Note: the PDK is modified. The flow below ran on ASAP7 with modified .lib files, in which the cells' delays, pin capacitances and power were randomly rescaled. The results are therefore not those of the original ASAP7. The other PDK files (.lef, .gds, wire RC) are unchanged.

<file path="config.mk">
export PLATFORM = asap7
export DESIGN_NAME = mem_port_arbiter
export DESIGN_NICKNAME = d
export VERILOG_FILES = /design/src/rtl/mem_port_arbiter.sv
export SDC_FILE = /design/constraint.sdc
export NUM_CORES = 1
export LEC_CHECK = 0
export BUFFER_PORTS_ARGS = -buffer_cell BUFx4_ASAP7_75t_R
export CAP_MARGIN = 30
export CORE_AREA = 1 1 55.4 55.6
export CORNER = TC
export CTS_BUF_LIST = BUFx8_ASAP7_75t_R BUFx16f_ASAP7_75t_R
export CTS_CLUSTER_DIAMETER = 10
export DETAILED_ROUTE_END_ITERATION = 7
export DIE_AREA = 0 0 56.4 56.6
export GPL_ROUTABILITY_DRIVEN = 0
export HOLD_SLACK_MARGIN = 12.0
export MAX_ROUTING_LAYER = M5
export PLACE_DENSITY_LB_ADDON = 0.25
export SYNTH_ARGS = -nofsm -noshare
export SYNTH_HDL_FRONTEND = slang
export SYNTH_SLANG_ARGS = --single-unit
export TC_NLDM_LIB_FILES = /design/modified/asap7sc7p5t_AO_RVT_TT_nldm_211120.lib /design/modified/asap7sc7p5t_INVBUF_RVT_TT_nldm_220122.lib /design/modified/asap7sc7p5t_OA_RVT_TT_nldm_211120.lib /design/modified/asap7sc7p5t_SIMPLE_RVT_TT_nldm_211120.lib /design/modified/asap7sc7p5t_SEQ_RVT_TT_nldm_220123.lib
export TNS_END_PERCENT = 1
</file>
<file path="constraint.sdc">
# times in ps, capacitances in fF
create_clock -name clk_i -period 355 [get_ports clk_i]
set_input_delay 35.5 -clock clk_i [delete_from_list [all_inputs] [get_ports clk_i]]
set_output_delay 35.5 -clock clk_i [all_outputs]
set_load 2 [all_outputs]
</file>
<file path="src/rtl/mem_port_arbiter.sv">
// Two-port arbiter sharing one data-memory port between the instruction and data caches.
// Round-robin on conflict, one-cycle release gap after every grant, sticky timeout flag.
//
// state   | meaning
// IDLE    | no grant; arbitrate between asserted enables
// GRANT   | granted port drives the memory request, waits for mem_ack_i
// RELEASE | one-cycle gap, no grant, acks suppressed
module mem_port_arbiter #(
   parameter int TIMEOUT = 255
) (
   input  logic         clk_i,
   input  logic         rst_i,
   input  logic         m0_enable_i,
   input  logic         m0_write_i,
   input  logic [31:0]  m0_addr_i,
   input  logic [255:0] m0_data_i,
   output logic [255:0] m0_data_o,
   output logic         m0_ack_o,
   input  logic         m1_enable_i,
   input  logic         m1_write_i,
   input  logic [31:0]  m1_addr_i,
   input  logic [255:0] m1_data_i,
   output logic [255:0] m1_data_o,
   output logic         m1_ack_o,
   output logic         mem_enable_o,
   output logic         mem_write_o,
   output logic [31:0]  mem_addr_o,
   output logic [255:0] mem_data_o,
   input  logic [255:0] mem_data_i,
   input  logic         mem_ack_i,
   output logic [1:0]   gnt_o,
   output logic         err_o
);

   typedef enum logic [1:0] {IDLE, GRANT, RELEASE} state_t;

   localparam logic [7:0] TMO = 8'(TIMEOUT);

   state_t      state_q, state_d;
   logic [1:0]  gnt_q, gnt_d;
   logic        last_q, last_d;
   logic [7:0]  cnt_q, cnt_d;
   logic        err_q, err_d;

   logic sel1;
   logic in_grant;
   logic granted_en;

   assign sel1       = gnt_q[1];
   assign in_grant   = (state_q == GRANT);
   assign granted_en = sel1 ? m1_enable_i : m0_enable_i;

   always_comb begin
      state_d = state_q;
      gnt_d   = gnt_q;
      last_d  = last_q;
      cnt_d   = cnt_q;
      err_d   = err_q;
      case (state_q)
         IDLE: begin
            cnt_d = 8'd0;
            if (m0_enable_i && m1_enable_i) begin
               // last_q == 1 means port 1 was served last, so port 0 goes next
               gnt_d   = last_q ? 2'b01 : 2'b10;
               state_d = GRANT;
            end else if (m0_enable_i) begin
               gnt_d   = 2'b01;
               state_d = GRANT;
            end else if (m1_enable_i) begin
               gnt_d   = 2'b10;
               state_d = GRANT;
            end
         end
         GRANT: begin
            cnt_d = (cnt_q == TMO) ? cnt_q : cnt_q + 8'd1;
            if (cnt_d == TMO) err_d = 1'b1;
            if (mem_ack_i) begin
               state_d = RELEASE;
               gnt_d   = 2'b00;
               last_d  = sel1;
            end else if (!granted_en) begin
               state_d = RELEASE;
               gnt_d   = 2'b00;
            end
         end
         RELEASE: begin
            state_d = IDLE;
            gnt_d   = 2'b00;
            cnt_d   = 8'd0;
         end
         default: begin
            state_d = IDLE;
            gnt_d   = 2'b00;
            cnt_d   = 8'd0;
         end
      endcase
   end

   always_ff @(posedge clk_i or negedge rst_i) begin
      if (!rst_i) begin
         state_q <= IDLE;
         gnt_q   <= 2'b00;
         last_q  <= 1'b1;
         cnt_q   <= 8'd0;
         err_q   <= 1'b0;
      end else begin
         state_q <= state_d;
         gnt_q   <= gnt_d;
         last_q  <= last_d;
         cnt_q   <= cnt_d;
         err_q   <= err_d;
      end
   end

   // Request path is combinational from the granted port so latency stays at one cycle.
   assign mem_enable_o = in_grant & granted_en;
   assign mem_write_o  = sel1 ? m1_write_i : m0_write_i;
   assign mem_addr_o   = sel1 ? m1_addr_i  : m0_addr_i;
   assign mem_data_o   = sel1 ? m1_data_i  : m0_data_i;

   assign m0_data_o = mem_data_i;
   assign m1_data_o = mem_data_i;
   assign m0_ack_o  = in_grant & gnt_q[0] & mem_ack_i;
   assign m1_ack_o  = in_grant & gnt_q[1] & mem_ack_i;

   assign gnt_o = gnt_q;
   assign err_o = err_q;

endmodule

</file>
<file path="asap7_excerpts/config.mk">
# Some lines of asap7/config.mk
# The design's config.mk overrides what is set with ?=.
export DONT_USE_CELLS          = *x1p*_ASAP7* *xp*_ASAP7*
export DONT_USE_CELLS          += SDF* ICG*
export IO_PLACER_H             ?= M4
export IO_PLACER_V             ?= M5
export MIN_ROUTING_LAYER       ?= M2
export MIN_CLK_ROUTING_LAYER   ?= M4
export MAX_ROUTING_LAYER       ?= M7
</file>
<file path="asap7_excerpts/tech.lef">
# Some lines of asap7/lef/asap7_tech_1x_201209.lef
LAYER M1
  TYPE ROUTING ;
  DIRECTION VERTICAL ;
  PITCH 0.036 ;
  WIDTH 0.018 ;
END M1
LAYER M2
  TYPE ROUTING ;
  DIRECTION HORIZONTAL ;
  WIDTH 0.018 ;
  PITCH 0.045 0.036 ;
END M2
LAYER M3
  TYPE ROUTING ;
  DIRECTION VERTICAL ;
  PITCH 0.036 ;
  WIDTH 0.018 ;
END M3
LAYER M4
  TYPE ROUTING ;
  DIRECTION HORIZONTAL ;
  PITCH 0.048 ;
  WIDTH 0.024 ;
END M4
LAYER M5
  TYPE ROUTING ;
  DIRECTION VERTICAL ;
  PITCH 0.048 ;
  WIDTH 0.024 ;
END M5
LAYER M6
  TYPE ROUTING ;
  DIRECTION HORIZONTAL ;
  PITCH 0.064 ;
  WIDTH 0.032 ;
END M6
LAYER M7
  TYPE ROUTING ;
  DIRECTION VERTICAL ;
  PITCH 0.064 ;
  WIDTH 0.032 ;
  TYPE ROUTING ;
  DIRECTION VERTICAL ;
END M7
# Some lines of asap7/lef/asap7sc7p5t_28_R_1x_220121a.lef
SITE asap7sc7p5t
  CLASS CORE ;
  SIZE 0.054 BY 0.270 ;
END asap7sc7p5t
</file>
<file path="asap7_excerpts/setRC.tcl">
# Some lines of asap7/setRC.tcl
# Resistance in kohm and capacitance in fF, per um of wire. Final timing uses extracted values instead.
set_layer_rc -layer M2 -resistance 4.62311E-02 -capacitance 1.84542E-01
set_layer_rc -layer M3 -resistance 3.63251E-02 -capacitance 1.53955E-01
set_layer_rc -layer M4 -resistance 2.03083E-02 -capacitance 1.89434E-01
set_layer_rc -layer M5 -resistance 1.93005E-02 -capacitance 1.71593E-01
set_layer_rc -layer M6 -resistance 1.18619E-02 -capacitance 1.76146E-01
set_layer_rc -layer M7 -resistance 1.25311E-02 -capacitance 1.47030E-01
set_wire_rc -signal -resistance 3.23151E-02 -capacitance 1.73323E-01
set_wire_rc -clock -resistance 5.13971E-02 -capacitance 1.44549E-01
</file>
<file path="asap7_excerpts/modified/cells.lib">
/* modified .lib (not the original values) */
/* Excerpt of the modified library that the flow read. It holds, for a selection of cell families,
   the type with the most instances after synthesis of run 1. It also covers part of the worst setup
   path after synthesis of run 1. Some of that path's arcs have their delay table, with only the
   index points near the path's slews and loads. Of an arc's conditions, only those that set its
   delay on the path are kept. The other tables are samples, cut to their first index points. Units
   and nominal conditions, the same in each file, are given once. Everything else is left out. */
/* /design/modified/asap7sc7p5t_AO_RVT_TT_nldm_211120.lib (modified) */
library (asap7sc7p5t_AO_RVT_TT_nldm_211120) {
  delay_model : table_lookup;
  capacitive_load_unit (1,ff);
  leakage_power_unit : "1pW";
  time_unit : "1ps";
  voltage_unit : "1V";
  nom_voltage : 0.7;
  lu_table_template (delay_template_7x7_x1) {
    variable_1 : input_net_transition;
    variable_2 : total_output_net_capacitance;
  }
  power_lut_template (power_template_7x7_x1) {
    variable_1 : input_transition_time;
    variable_2 : total_output_net_capacitance;
  }
  cell (AO21x1_ASAP7_75t_R) {
    area : 0.08748;
    leakage_power () {
      value : 149.24;
    }
    pin (Y) {
      direction : output;
      function : "(A1 * A2) + (B)";
      max_capacitance : 46.08;
      timing () {
        related_pin : "B";
        timing_sense : positive_unate;
        timing_type : combinational;
        when : "(!A1 * A2)";
        cell_fall (delay_template_7x7_x1) {
          index_1 ("10, 20");
          index_2 ("1.44, 2.88");
          values ( \
            "38.9203, 47.0788", \
            "42.8553, 51.0272" \
          );
        }
      }
      internal_power () {
        related_pin : "B";
        when : "(!A1 * !A2)";
        rise_power (power_template_7x7_x1) {
          index_1 ("5, 10, 20");
          index_2 ("0.72, 1.44");
          values ( \
            "0.0990506, 0.103023", \
            "0.0949738, 0.0987223", \
            "0.0909793, 0.0941385" \
          );
        }
      }
    }
    pin (A1) {
      direction : input;
      capacitance : 0.556025;
    }
    pin (A2) {
      direction : input;
      capacitance : 0.57002;
    }
    pin (B) {
      direction : input;
      capacitance : 0.570737;
    }
  }
}
/* /design/modified/asap7sc7p5t_INVBUF_RVT_TT_nldm_220122.lib (modified) */
library (asap7sc7p5t_INVBUF_RVT_TT_nldm_211120) {
  lu_table_template (delay_template_7x7_x1) {
    variable_1 : input_net_transition;
    variable_2 : total_output_net_capacitance;
  }
  power_lut_template (power_template_7x7_x1) {
    variable_1 : input_transition_time;
    variable_2 : total_output_net_capacitance;
  }
  cell (BUFx2_ASAP7_75t_R) {
    area : 0.0729;
    leakage_power () {
      value : 166.44;
    }
    pin (Y) {
      direction : output;
      function : "A";
      max_capacitance : 92.16;
      internal_power () {
        related_pin : "A";
        rise_power (power_template_7x7_x1) {
          index_1 ("5, 10");
          index_2 ("1.44, 2.88");
          values ( \
            "0.285021, 0.298651", \
            "0.279043, 0.291541" \
          );
        }
      }
    }
    pin (A) {
      direction : input;
      capacitance : 0.512908;
    }
  }
  cell (BUFx6f_ASAP7_75t_R) {
    area : 0.1458;
    pin (Y) {
      direction : output;
      function : "A";
      max_capacitance : 184.32;
      timing () {
        related_pin : "A";
        timing_sense : positive_unate;
        timing_type : combinational;
        cell_fall (delay_template_7x7_x1) {
          index_1 ("20, 40");
          index_2 ("2.88, 5.76, 11.52");
          values ( \
            "34.2292, 37.801, 43.8672", \
            "43.9107, 47.6597, 53.9366" \
          );
        }
      }
    }
    pin (A) {
      direction : input;
      capacitance : 1.15476;
    }
  }
  cell (INVx1_ASAP7_75t_R) {
    area : 0.04374;
    leakage_power () {
      value : 42.4618;
    }
    pin (Y) {
      direction : output;
      function : "!A";
      max_capacitance : 46.08;
      timing () {
        related_pin : "A";
        timing_sense : negative_unate;
        timing_type : combinational;
        cell_rise (delay_template_7x7_x1) {
          index_1 ("5, 10, 20");
          index_2 ("0.72, 1.44, 2.88");
          values ( \
            "9.60094, 13.6793, 21.6499", \
            "12.0921, 16.1461, 24.0649", \
            "16.1145, 21.2234, 29.4188" \
          );
        }
      }
    }
    pin (A) {
      direction : input;
      capacitance : 0.60133;
    }
  }
}
/* /design/modified/asap7sc7p5t_OA_RVT_TT_nldm_211120.lib (modified) */
library (asap7sc7p5t_OA_RVT_TT_nldm_211120) {
  lu_table_template (delay_template_7x7_x1) {
    variable_1 : input_net_transition;
    variable_2 : total_output_net_capacitance;
  }
  cell (OA21x2_ASAP7_75t_R) {
    area : 0.10206;
    leakage_power () {
      value : 247.173;
    }
    pin (Y) {
      direction : output;
      function : "(A1 * B) + (A2 * B)";
      max_capacitance : 92.16;
      timing () {
        related_pin : "A1";
        timing_sense : positive_unate;
        timing_type : combinational;
        cell_rise (delay_template_7x7_x1) {
          index_1 ("5, 10, 20");
          index_2 ("1.44, 2.88, 5.76");
          values ( \
            "26.7143, 31.3851, 39.492", \
            "28.6405, 33.3082, 41.405", \
            "32.8331, 37.4298, 45.5409" \
          );
        }
      }
    }
    pin (A1) {
      direction : input;
      capacitance : 0.637887;
    }
    pin (A2) {
      direction : input;
      capacitance : 0.672625;
    }
    pin (B) {
      direction : input;
      capacitance : 0.658552;
    }
  }
}
/* /design/modified/asap7sc7p5t_SIMPLE_RVT_TT_nldm_211120.lib (modified) */
library (asap7sc7p5t_SIMPLE_RVT_TT_nldm_211120) {
  lu_table_template (delay_template_7x7_x1) {
    variable_1 : input_net_transition;
    variable_2 : total_output_net_capacitance;
  }
  power_lut_template (power_template_7x7_x1) {
    variable_1 : input_transition_time;
    variable_2 : total_output_net_capacitance;
  }
  cell (AND2x2_ASAP7_75t_R) {
    area : 0.08748;
    leakage_power () {
      value : 106.348;
    }
    pin (Y) {
      direction : output;
      function : "(A * B)";
      max_capacitance : 92.16;
      timing () {
        related_pin : "A";
        timing_sense : positive_unate;
        timing_type : combinational;
        cell_fall (delay_template_7x7_x1) {
          index_1 ("20, 40");
          index_2 ("1.44, 2.88");
          values ( \
            "34.0623, 38.2322", \
            "42.9607, 47.2507" \
          );
        }
      }
      internal_power () {
        related_pin : "B";
        rise_power (power_template_7x7_x1) {
          index_1 ("5, 10, 20");
          index_2 ("1.44, 2.88");
          values ( \
            "0.2714, 0.283687", \
            "0.266158, 0.27831", \
            "0.256716, 0.263768" \
          );
        }
      }
    }
    pin (A) {
      direction : input;
      capacitance : 0.468826;
    }
    pin (B) {
      direction : input;
      capacitance : 0.510532;
    }
  }
  cell (NAND2x1_ASAP7_75t_R) {
    area : 0.08748;
    leakage_power () {
      value : 66.6019;
    }
    pin (Y) {
      direction : output;
      function : "(!A) + (!B)";
      max_capacitance : 46.08;
      timing () {
        related_pin : "A";
        timing_sense : negative_unate;
        timing_type : combinational;
        cell_rise (delay_template_7x7_x1) {
          index_1 ("5, 10");
          index_2 ("0.72, 1.44");
          values ( \
            "12.8676, 16.5432", \
            "14.9947, 18.791" \
          );
        }
      }
    }
    pin (A) {
      direction : input;
      capacitance : 1.109;
    }
    pin (B) {
      direction : input;
      capacitance : 1.10917;
    }
  }
  cell (NOR2x1_ASAP7_75t_R) {
    area : 0.08748;
    leakage_power () {
      value : 62.3677;
    }
    pin (Y) {
      direction : output;
      function : "(!A * !B)";
      max_capacitance : 46.08;
      timing () {
        related_pin : "A";
        timing_sense : negative_unate;
        timing_type : combinational;
        cell_rise (delay_template_7x7_x1) {
          index_1 ("5, 10, 20");
          index_2 ("0.72, 1.44, 2.88");
          values ( \
            "8.45149, 11.0064, 16.0395", \
            "9.82071, 12.3957, 17.455", \
            "11.9946, 14.86, 19.9464" \
          );
        }
      }
    }
    pin (A) {
      direction : input;
      capacitance : 1.05143;
    }
    pin (B) {
      direction : input;
      capacitance : 1.06804;
    }
  }
  cell (OR3x1_ASAP7_75t_R) {
    area : 0.08748;
    leakage_power () {
      value : 75.0777;
    }
    pin (Y) {
      direction : output;
      function : "(A) + (B) + (C)";
      max_capacitance : 46.08;
      timing () {
        related_pin : "A";
        timing_sense : positive_unate;
        timing_type : combinational;
        cell_rise (delay_template_7x7_x1) {
          index_1 ("5, 10, 20");
          index_2 ("0.72, 1.44");
          values ( \
            "16.4978, 20.2926", \
            "18.5757, 22.3633", \
            "22.1407, 25.9375" \
          );
        }
      }
    }
    pin (A) {
      direction : input;
      capacitance : 0.66249;
    }
    pin (B) {
      direction : input;
      capacitance : 0.619429;
    }
    pin (C) {
      direction : input;
      capacitance : 0.61975;
    }
  }
  cell (TIEHIx1_ASAP7_75t_R) {
    area : 0.04374;
    leakage_power () {
      value : 0.903138;
    }
    pin (H) {
      direction : output;
      function : "1";
    }
  }
  cell (XOR2x2_ASAP7_75t_R) {
    area : 0.16038;
    leakage_power () {
      value : 174.685;
    }
    pin (Y) {
      direction : output;
      function : "(A * !B) + (!A * B)";
      max_capacitance : 92.16;
      timing () {
        related_pin : "A";
        timing_sense : positive_unate;
        timing_type : combinational;
        when : "!B";
        cell_rise (delay_template_7x7_x1) {
          index_1 ("5, 10");
          index_2 ("1.44, 2.88, 5.76");
          values ( \
            "29.3406, 34.3166, 42.8447", \
            "30.8771, 35.8497, 44.3777" \
          );
        }
      }
    }
    pin (A) {
      direction : input;
      capacitance : 0.79192;
    }
    pin (B) {
      direction : input;
      capacitance : 0.835947;
    }
  }
}
/* /design/modified/asap7sc7p5t_SEQ_RVT_TT_nldm_220123.lib (modified) */
library (asap7sc7p5t_SEQ_RVT_TT_nldm_220123) {
  lu_table_template (delay_template_7x7) {
    variable_1 : input_net_transition;
    variable_2 : total_output_net_capacitance;
  }
  cell (DFFASRHQNx1_ASAP7_75t_R) {
    area : 0.37908;
    leakage_power () {
      value : 409.748;
    }
    pin (QN) {
      direction : output;
      function : "IQN";
      max_capacitance : 46.08;
      timing () {
        related_pin : "CLK";
        timing_sense : non_unate;
        timing_type : rising_edge;
        cell_fall (delay_template_7x7) {
          index_1 ("5, 10");
          index_2 ("1.44, 2.88");
          values ( \
            "48.8317, 56.4615", \
            "50.2806, 57.9141" \
          );
        }
      }
    }
    pin (CLK) {
      direction : input;
      capacitance : 0.379577;
    }
    pin (D) {
      direction : input;
      capacitance : 0.460577;
    }
    pin (RESETN) {
      direction : input;
      capacitance : 0.606628;
    }
    pin (SETN) {
      direction : input;
      capacitance : 0.885149;
    }
    ff (IQN,IQNN) {
      clear : "!SETN";
      clocked_on : "CLK";
      next_state : "!D";
      preset : "!RESETN";
    }
  }
}
</file>
(results with the modified .lib)
== Cells and area after synthesis of run 1, for the excerpt's cell types ==
Instances and area
  BUFx2: count 564, area 41.116 um2
  AND2x2: count 295, area 25.807 um2
  AO21x1: count 291, area 25.457 um2
  DFFASRHQNx1: count 14, area 5.307 um2
  INVx1: count 10, area 0.437 um2
  OR3x1: count 7, area 0.612 um2
  NAND2x1: count 6, area 0.525 um2
  OA21x2: count 4, area 0.408 um2
  NOR2x1: count 4, area 0.350 um2
  XOR2x2: count 1, area 0.160 um2
  BUFx6f: count 1, area 0.146 um2
  TIEHIx1: count 1, area 0.044 um2
  other types (15): count 35, area 3.674 um2
  total: count 1233, area 104.043 um2

== Worst setup path after synthesis of run 1, arc by arc ==
OpenSTA, ideal clock, no wires.
Start of the path
  path kind: flip-flop to output port
  launch clock arrival: 0.0 ps
Arc by arc
  DFFASRHQNx1: timing arc CLK->QN, edge in and out rise->fall, input slew 0.0 ps, fanout 4, load capacitance 2.73 fF, cell delay 54.2 ps, output arrival 54.2 ps
  BUFx3: timing arc A->Y, edge in and out fall->fall, input slew 31.1 ps, fanout 10, load capacitance 5.77 fF, cell delay 50.8 ps, output arrival 105.0 ps
  BUFx6f: timing arc A->Y, edge in and out fall->fall, input slew 28.9 ps, fanout 10, load capacitance 6.04 fF, cell delay 42.5 ps, output arrival 147.5 ps
  BUFx3: timing arc A->Y, edge in and out fall->fall, input slew 19.5 ps, fanout 10, load capacitance 4.56 fF, cell delay 42.2 ps, output arrival 189.8 ps
  AND2x2: timing arc A->Y, edge in and out fall->fall, input slew 24.1 ps, fanout 1, load capacitance 0.57 fF, cell delay 33.4 ps, output arrival 223.2 ps
  AO21x1: timing arc B->Y, edge in and out fall->fall, input slew 10.0 ps, fanout 1, load capacitance 2.00 fF, cell delay 42.1 ps, output arrival 265.2 ps
At the end point
  arrival: 265.2 ps
  data required time: 319.5 ps
  setup slack: 54.3 ps

(results with the modified .lib)
==> flow_summary_export.csv, run 1 <==
group,metric,value,unit
run_status,status,"complete, but fails checks",
run_status,violations,"setup timing",
cts,cts_root_buffer,"BUFx16f",
timing,setup_viol,293,
logic_synthesis,yosys_warnings,1,
logic_synthesis,yosys.area_share.simple,27.3,%
floorplan,initial_core_util,3.53,%
logic_synthesis,synth_area_leaders,"BUFx2 40%, AND2x2 25%, AO21x1 24%, DFFASRHQNx1 5.1%, BUFx3 1.0%",
timing,finalClockSkew,1.71,ps
timing,finalCriticalPeriod,470,ps
setup_path,reg2reg_depth,7,
floorplan,die_x,56.4,µm
cells_and_area,fillers,10900,
setup_path,start_kind,"register",
setup_path,worstPathRequired,320,ps
drt,wl_per_cell,10.0,µm
logic_synthesis,synthXorXnorAreaFrac,0.154,%
power_and_ir_drop,cellLeakagePower,217,nW
global_routing,first_global_vias,12700,
drt,drt_iter0_markers,213,
cells_and_area,fin_util,6.37,%
placed_design,dp.cells,2188,
power_and_ir_drop,irDropWorstVdd,4.25,mV
cts,clk_pin_slew_worst_paths,14,ps
logic_synthesis,synth_fa_ha_area_share,0,%
drt,routed_via_density,6.22,
timing,max-slew-margin-rel,50.6,%
cells_and_area,final_common_cell,"BUFx4",
timing,fmax,2130,MHz
cells_and_area,layout_common_cells,"710 x BUFx4, 295 x AND2x2, 286 x AO21x1",
setup_path,crit_fanout,14,
logic_synthesis,synth-seq-cells,14,
setup_path,crit_path_cell_trace,"BUFx12f > BUFx16f > BUFx6f > AND2x2 > AO21x1 > BUFx4",
logic_synthesis,syn_area,104,µm²
logic_synthesis,synth_area_leader_cell,"BUFx2",
placed_design,port_buffers,877,
floorplan,fp.coreArea,2950,µm²
cells_and_area,nets,2442,
cts,cts_tree,"built",
timing,hold_viol_final,0,
cells_and_area,instances_no_fill,2207,
placed_design,dp_slack,-105,ps
setup_path,critical_path.max_stage_delay,67,ps
setup_path,path_buf_inv,4,
setup_path,crit_arrival,435,ps
global_routing,grt_overflow,0,
logic_synthesis,yosysTopAreaCellShare,39.5,%
power_and_ir_drop,powerDensity,18800,nW/µm²
cells_and_area,final_cell_area,188,µm²
timing,rsz0062_at_grt,"true",
power_and_ir_drop,total_power,0.00353,W
min_path,hold_class,"in2async",
setup_path,reg2reg_from,"gnt_o[1]",
timing,min_period_over_period,132,%
floorplan,dieArea,3190,µm²
cells_and_area,area_growth,80.4,%
logic_synthesis,synth_comb_area_leader,"buffers and inverters",
setup_path,slowest_stage,"BUFx6f",
setup_path,worstSetupEndpointType,"primary output",
floorplan,row_count,201,
setup_path,path_delay_family,"buffers and inverters",
setup_path,path_class,"reg2out",
logic_synthesis,syn_inst,1233,
logic_synthesis,yosysSeqAreaShare,5.10,%
cts,numCtsBuffers,3,
job,cap_violations,0,
drt,drc_errors,0,
setup_path,ff2ff_setup_slack,-49,ps
timing,worst_slack,-115,ps
logic_synthesis,avgSynthCellArea,0.0844,µm²
logic_synthesis,synth.distinct_cells,27,
drt,wirelength,22100,µm
cts,cts_buffer_depth,2,
cells_and_area,antennaDiodeCount,0,
placed_design,dpl_cell_area,174,µm²
logic_synthesis,synth-compound-area-share,26.2,%
global_routing,grt_max_degree,29,
cts,htree_levels,1,
drt,antenna_left,0,
global_routing,grt_pass1_wl,24600,µm
setup_path,r2r_end,"gnt_o[0]",
floorplan,die_height,56.6,µm
drt,dr.pass1.iters,4,
timing,drv_slew,0,
cts,worstSkewPairLatency,59,ps
placed_design,hpwl,20800,µm
floorplan,io_pins,1646,
timing,tightest_slew,158,ps
cells_and_area,drive_above_1_share,77.8,%
drt,vias,13700,
cts,cts.sink_count,14,
global_routing,grt.total_usage,10.2,%
## metal layers
| layer | vias up | global-route usage, % | routed length, µm |
|---|---|---|---|
| M5 | 0 | 7.59 | 3720 |
| M2 | 6300 | 11.4 | 5950 |
| M6 | 0 | - | 0 |
| M1 | 4172 | - | - |
| M3 | 1804 | 9.13 | 5860 |
| M7 | - | - | 0 |
| M4 | 1442 | 12.9 | 6540 |
## repair_timing
| action | in CTS | in global routing |
|---|---|---|
| resized for setup | 362 | 17 |
| cloned | 9 | 2 |
| setup buffers | 3 | 0 |
| endpoints found under the setup margin | 294 | 295 |
| pin swaps | 113 | 6 |
| hold buffers | 1 | 0 |
| hold endpoints to repair | 14 | 0 |
## power by group
| group | internal [W] | leakage (nW) | switching, W |
|---|---|---|---|
| registers | 0.0000590 | 3.02 | 0.0000173 |
| logic | 0.00215 | 211 | 0.00118 |
| clock network | 0.000110 | 2.16 | 0.0000200 |
## flip-flops by register name, summed over array words and instances, names as in the netlist
register  cells
state_q       2
last_q        1
gnt_o         2
err_o         1
cnt_q         8
## final cells by class
type                    instances  area [µm²]  area share (%)
flip-flops and latches         14        5.31            2.83
multi-input cells             630        56.0            29.8
clock buffers                   4        1.14           0.606
repair buffers                929         106            56.6
well taps                     605        17.6            9.40
inverters                      11       0.875           0.466
tie cells                      14       0.612           0.326
## worst register-to-register path, delay by kind of cell (launching register included)
kind,cells,stage delay (ps)
buffers and inverters,3,132
and+or+nand+nor,1,36
DFF,1,63
AOI/OAI and AO/OA,3,169
## stage by stage
stage | hold WS, ps | setup TNS (ps)
after floorplan | 13.1 | 0
after global placement | 51.4 | -13110
after detailed placement | 51.8 | -13331
after CTS | 35.1 | -25214
after global routing | 35.2 | -31213
final | 33.0 | -23622
## kinds of logic after synthesis
kind of cell / after synthesis
buffers and inverters: 588
and+or+nand+nor: 323
AOI/OAI and AO/OA: 306
DFF: 14
xor gates and xnor gates: 1
other: 1
## synthesized netlist by cell type
| cell | instances |
|---|---|
| AO221x1 | 1 |
| OA21x2 | 4 |
| AND4x1 | 1 |
| OR5x1 | 1 |
| AOI21x1 | 1 |
| OR4x1 | 3 |
| INVx1 | 10 |
| OR3x1 | 7 |
| AO32x1 | 3 |
| XOR2x2 | 1 |
| INVx2 | 1 |
| OAI21x1 | 2 |
| DFFASRHQNx1 | 14 |
| AO21x1 | 291 |
| AO31x2 | 1 |
| BUFx6f | 1 |
| BUFx2 | 564 |
| TIEHIx1 | 1 |
| AND3x2 | 1 |
| NOR2x1 | 4 |
| NOR3x1 | 1 |
| OA211x2 | 3 |
| BUFx3 | 12 |
| AND3x1 | 1 |
| OR2x2 | 3 |
| NAND2x1 | 6 |
| AND2x2 | 295 |
## worst max-delay path by stage
| stage | startpoint | end | slack, ps | depth (start not counted) |
|---|---|---|---|---|
| after floorplan | gnt_o[1] | mem_data_o[100] | 54 | 5 |
| after global placement | gnt_o[1] | mem_data_o[184] | -106 | 6 |
| after detailed placement | gnt_o[1] | mem_data_o[184] | -105 | 6 |
| after CTS | gnt_o[1] | mem_data_o[203] | -110 | 6 |
| after global routing | gnt_o[1] | mem_data_o[167] | -131 | 6 |
| final | gnt_o[1] | mem_data_o[128] | -115 | 6 |
No activity file was read; power rests on OpenSTA's default activity.
==> run 2: changes to the inputs <==
Settings changed: CELL_PAD_IN_SITES_DETAIL_PLACEMENT set to 1, CELL_PAD_IN_SITES_GLOBAL_PLACEMENT set to 1, CORE_AREA 1 1 55.4 55.6 to 1 1 54.7 54.9, DIE_AREA 0 0 56.4 56.6 to 0 0 55.7 55.9, MAX_ROUTING_LAYER M5 to not set.
(results with the modified .lib)
==> run 2 against run 1 <==
The flow still finishes with violations (setup timing). Utilization is 0.27 points higher. Critical path depth unchanged. Clock skew is 0.24 ps higher. Combinational power increased by 5%. Routed wire length decreased by 4.8%. Largest cell class unchanged. Maximum frequency shrank 3.2%. Setup slack worse by 15 ps. Die area decreased by 2.5%. Total power is 4.5% higher. First-iteration DRC count decreased by 27%. Global-route usage decreased by 2.7 points. Via count rose by 1.2%.
==> flow_summary_export.csv, run 2 (synthesized netlist as in run 1, its figures left out) <==
group,metric,value,unit
drt,wl_m3,6470,µm
floorplan,die_x,55.7,µm
floorplan,initial_core_util,3.61,%
drt,drt_iter0_markers,156,
global_routing,grt.total_usage,7.54,%
drt,vias,13900,
cts,clk_pin_slew_worst_paths,14,ps
placed_design,port_buffers,877,
timing,max-slew-margin-rel,50.1,%
floorplan,row_count,199,
drt,drc_errors,0,
setup_path,slowest_stage,"DFFASRHQNx1",
timing,tightest_slew,160,ps
cells_and_area,nets,2461,
cts,htree_levels,1,
cells_and_area,final_common_cell,"BUFx4",
setup_path,worstSetupEndpointType,"primary output",
timing,hold_viol_final,0,
power_and_ir_drop,cellLeakagePower,222,nW
drt,m4_length,5030,µm
timing,finalSetupTns,-31080,ps
floorplan,io_pins,1646,
setup_path,worstPathRequired,320,ps
setup_path,crit_arrival,450,ps
placed_design,hpwl,19300,µm
timing,drv_slew,0,
cts,cts_root_buffer,"BUFx16f",
timing,finalClockSkew,1.94,ps
drt,top_layer,"M7",
power_and_ir_drop,irDropWorstVdd,4.98,mV
cts,worstSkewPairLatency,59,ps
drt,dr.pass1.iters,4,
cells_and_area,seq_area,5.31,µm²
drt,wirelength,21000,µm
cells_and_area,largest_reg_flops,8,
setup_path,crit_top_cell,"BUFx12f",
power_and_ir_drop,powerDensity,19300,nW/µm²
min_path,hold_class,"in2async",
floorplan,dieArea,3110,µm²
floorplan,fp.coreArea,2880,µm²
timing,setup_viol,294,
cts,cts_buffer_depth,2,
setup_path,crit_fanout,10,
timing,min_period_over_period,137,%
drt,wl_per_cell,9.47,µm
cells_and_area,fillers,11100,
run_status,status,"complete, but fails checks",
cts,cts.sink_count,14,
setup_path,path_class,"reg2out",
drt,wl_m2,6010,µm
drt,routed_via_density,6.26,
drt,antenna_left,0,
global_routing,grt_overflow,0,
global_routing,first_global_vias,12700,
cells_and_area,fin_util,6.64,%
cells_and_area,layout_common_cells,"780 x BUFx4, 274 x AO21x1, 270 x AND2x2",
cells_and_area,antennaDiodeCount,0,
global_routing,grt_pass1_wl,23300,µm
timing,rsz0062_at_grt,"true",
floorplan,die_height,55.9,µm
setup_path,crit_path_cell_trace,"BUFx12f > CKINVDCx16 > BUFx12f > BUFx16f > AO21x1 > BUFx6f",
cells_and_area,drive_above_1_share,78.9,%
timing,hold_ws,38.0,ps
timing,finalCriticalPeriod,486,ps
timing,fmax,2060,MHz
cts,numCtsBuffers,3,
job,cap_violations,0,
run_status,violations,"setup timing",
power_and_ir_drop,total_power,0.00369,W
setup_path,critical_path.max_stage_delay,79,ps
cts,cts_tree,"built",
cells_and_area,regMostFlops,"cnt_q",
timing,worst_slack,-131,ps
global_routing,grt_max_degree,49,
placed_design,dp_slack,-110,ps
cells_and_area,multi_input_area,57.6,µm²
cells_and_area,area_growth,83.8,%
setup_path,start_kind,"register",
==> run 2: critical path, delay by kind of cell, from the launching register on <==
family,cells,cell delay [ps]
flops,1,79
buf+inv,5,228
compound gates,1,48
==> run 2: what timing repair did <==
item / in CTS / in global routing
hold buffers: 1 / 0
hold endpoints to repair: 13 / 0
setup buffers: 3 / 16
gates resized for setup: 191 / 126
pin swaps: 83 / 39
gates cloned: 7 / 19
endpoints found under the setup margin: 292 / 295
==> run 2: per-layer routing <==
layer	track usage (%)	up-vias
M1	-	4209
M4	10.0	1288
M7	0.177	-
M2	11.5	6567
M3	10.0	1523
M6	1.61	45
M5	6.19	256
==> run 2: cell type report <==
class,count,share of cell area [%]
timing repair buffer,947,56.5
multi-input combinational,630,30.2
tap,599,9.14
sequential,14,2.78
clock buffer,3,0.503
inverter,11,0.458
tie,14,0.320
timing repair inverter,1,0.183
==> run 2: metrics by stage <==
stage	instances	instance area [µm²]
finish	2219	191
global route	2219	191
CTS	2184	182
detailed placement	2170	173
global placement	2170	173
floorplan	1246	105
==> run 2: final timing paths <==
check                         start              to  slack, ps  cells past startpoint
setup / recovery           gnt_o[1]  mem_data_o[75]       -131                      6
hold / removal                rst_i        cnt_q[0]         38                      2
setup reg to reg           gnt_o[1]        gnt_o[0]        -51                      6
hold reg to reg               err_o           err_o         50                      1
max in group asynchronous     rst_i          last_q        283                      2
min in group clk_i            err_o           err_o         50                      1
==> run 2: report_power, final <==
part / internal (W) / switching (W)
Combinational: 0.00226 / 0.00124
Sequential: 0.0000590 / 0.0000198
Clock: 0.0000952 / 0.0000194
==> run 3: changes to the inputs <==
--- a/config.mk
+++ b/config.mk
@@ -12,5 +12,5 @@
 export CORE_AREA = 1 1 54.7 54.9
 export CORNER = TC
-export CTS_BUF_LIST = BUFx8_ASAP7_75t_R BUFx16f_ASAP7_75t_R
+export CTS_BUF_LIST = BUFx2_ASAP7_75t_R
 export CTS_CLUSTER_DIAMETER = 10
 export DETAILED_ROUTE_END_ITERATION = 7
--- a/constraint.sdc
+++ b/constraint.sdc
@@ -3,3 +3,3 @@
 set_input_delay 35.5 -clock clk_i [delete_from_list [all_inputs] [get_ports clk_i]]
 set_output_delay 35.5 -clock clk_i [all_outputs]
-set_load 2 [all_outputs]
+set_load 5 [all_outputs]
(results with the modified .lib)
==> run 3 against run 2 <==
The run still ends with setup timing unresolved. Sequential share of layout area about the same. Non-clock buffer count down 9. Routed wire length down 0.28%. Maximum frequency up 0.11%. Utilization about the same. Flip-flop and latch count unchanged. Hold slack worse by 26 ps. Setup slack better by 0.53 ps. Total power up 10%. Critical path depth unchanged. Critical path type unchanged.
==> flow_summary_export.csv, run 3 (synthesized netlist as in run 1, its figures left out) <==
group,metric,value,unit
run_status,status,"complete, but fails checks",
run_status,violations,"setup timing",
cells_and_area,fin_util,6.68,%
cts,cts_root_buffer,"BUFx2",
setup_path,worstPathRequired,320,ps
setup_path,start_kind,"register",
job,cap_violations,0,
floorplan,initial_core_util,3.61,%
cells_and_area,final_cell_area,192,µm²
drt,vias,13900,
power_and_ir_drop,powerDensity,21200,nW/µm²
power_and_ir_drop,pwr-share-comb,97.3,%
drt,wirelength,21000,µm
power_and_ir_drop,internal_power,0.00239,W
cts,cts.sink_count,14,
timing,hold_viol_final,0,
drt,drc_errors,0,
timing,tightest_slew,106,ps
setup_path,crit_arrival,449,ps
global_routing,grt_pass1_wl,23000,µm
drt,routed_via_density,6.30,
drt,dr.pass1.iters,4,
timing,finalSetupTns,-32194,ps
setup_path,path_buf_inv,4,
timing,finalCriticalPeriod,485,ps
global_routing,grt_max_degree,48,
placed_design,port_buffers,877,
floorplan,fp.coreArea,2880,µm²
setup_path,worstSetupEndpointType,"primary output",
timing,rsz0062_at_grt,"true",
global_routing,grt.total_usage,7.48,%
cts,numCtsBuffers,3,
setup_path,path_delay_family,"buffers and inverters",
global_routing,grt_overflow,0,
cells_and_area,instances_no_fill,2211,
cells_and_area,nets,2452,
drt,wl_per_cell,9.48,µm
timing,max-slew-margin-rel,66.8,%
floorplan,io_pins,1646,
global_routing,first_global_vias,12600,
cts,worstSkewPairLatency,75,ps
timing,fmax,2060,MHz
power_and_ir_drop,irDropWorstVdd,5.01,mV
placed_design,dp.cells,2180,
cts,htree_levels,1,
cells_and_area,largest_reg_flops,8,
min_path,hold_class,"in2async",
timing,drv_slew,0,
setup_path,slowest_stage,"DFFASRHQNx1",
setup_path,path_class,"reg2out",
setup_path,crit_top_cell,"BUFx12f",
floorplan,row_count,199,
drt,antenna_left,0,
cells_and_area,regMostFlops,"cnt_q",
timing,hold_ws,11.6,ps
setup_path,crit_fanout,7,
cts,cts_tree,"built",
power_and_ir_drop,cellLeakagePower,225,nW
timing,finalClockSkew,4.70,ps
power_and_ir_drop,switchingPower,0.00169,W
timing,worst_slack,-130,ps
placed_design,hpwl,19400,µm
timing,min_period_over_period,137,%
cells_and_area,antennaDiodeCount,0,
floorplan,die_x,55.7,µm
setup_path,critical_path.max_stage_delay,76,ps
floorplan,dieArea,3110,µm²
cts,cts_buffer_depth,2,
placed_design,dpl_cell_area,174,µm²
cells_and_area,layout_common_cells,"694 x BUFx4, 278 x AO21x1, 263 x AND2x2",
cells_and_area,final_common_cell,"BUFx4",
cells_and_area,area_growth,84.9,%
drt,drt_iter0_markers,134,
power_and_ir_drop,clockPowerShare,0.8,%
floorplan,die_height,55.9,µm
cells_and_area,drive_above_1_share,78.6,%
timing,setup_viol,295,
setup_path,crit_path_cell_trace,"BUFx12f > BUFx12f > BUFx6f > AND2x2 > AO21x1 > BUFx4",
power_and_ir_drop,seqPwrFrac,1.9,%
power_and_ir_drop,swShare,41.4,%
cts,clk_pin_slew_worst_paths,45,ps
[run 3: worst paths after layout]
kind | cells after the start | from | slack, ps | end
worst max-delay path | 6 | gnt_o[1] | -130 | mem_data_o[83]
worst min register to register | 1 | err_o | 51 | err_o
min in group clk_i | 3 | mem_ack_i | 29 | state_q[0]
worst max register to register | 6 | gnt_o[1] | -41 | gnt_o[0]
max in group asynchronous | 2 | rst_i | 301 | last_q
worst min-delay path | 2 | rst_i | 12 | gnt_o[1]
[run 3: worst reg2reg max path: stages (launching register included)]
cell	delay, ps
DFFASRHQNx1	76
BUFx6f	46
BUFx12f	39
AND2x2	62
AO21x1	45
AO32x1	68
AO32x1	60
[run 3: cell type report]
type,instances,area [µm²]
inverters,11,1.01
tie cells,14,0.612
clock inverters,1,0.0437
clock buffers,3,0.219
flip-flops and latches,14,5.31
multi-input cells,630,58.0
repair inverters,1,0.379
well taps,599,17.5
fillers,11100,2690
repair buffers,938,109
[run 3: stage by stage]
stage               setup WS (ps)  power (W)
floorplan                    38.2    0.00200
global placement            -60.9    0.00344
detailed placement          -62.6    0.00343
CTS                          -141    0.00383
global route                 -160    0.00424
finish                       -130    0.00408
[run 3: power groups by stage]
stage | registers [W] | clock network (W) | logic (W)
3_3_place_gp | 0.0000775 | 0 | 0.00336
3_5_place_dp | 0.0000774 | 0 | 0.00335
4_1_cts | 0.0000762 | 0.0000338 | 0.00372
5_1_grt | 0.0000781 | 0.0000356 | 0.00413
6_report | 0.0000768 | 0.0000319 | 0.00397
2_1_floorplan | 0.0000719 | 0 | 0.00192
[run 3: what timing repair did]
action	CTS	global route
endpoints found under the hold margin	14	0
setup buffers	0	3
gates cloned	5	19
gates resized for setup	330	161
hold buffers	1	0
pin swaps	103	27
setup endpoints to repair	294	294
[run 3: metal layers]
metal	vias up	routed length, µm	global-route usage, %
M7	-	42	0.125
M6	32	495	1.62
M5	263	3130	6.50
M4	1283	4970	10.2
M3	1516	6410	9.82
M2	6647	5910	11.1
M1	4192	-	-
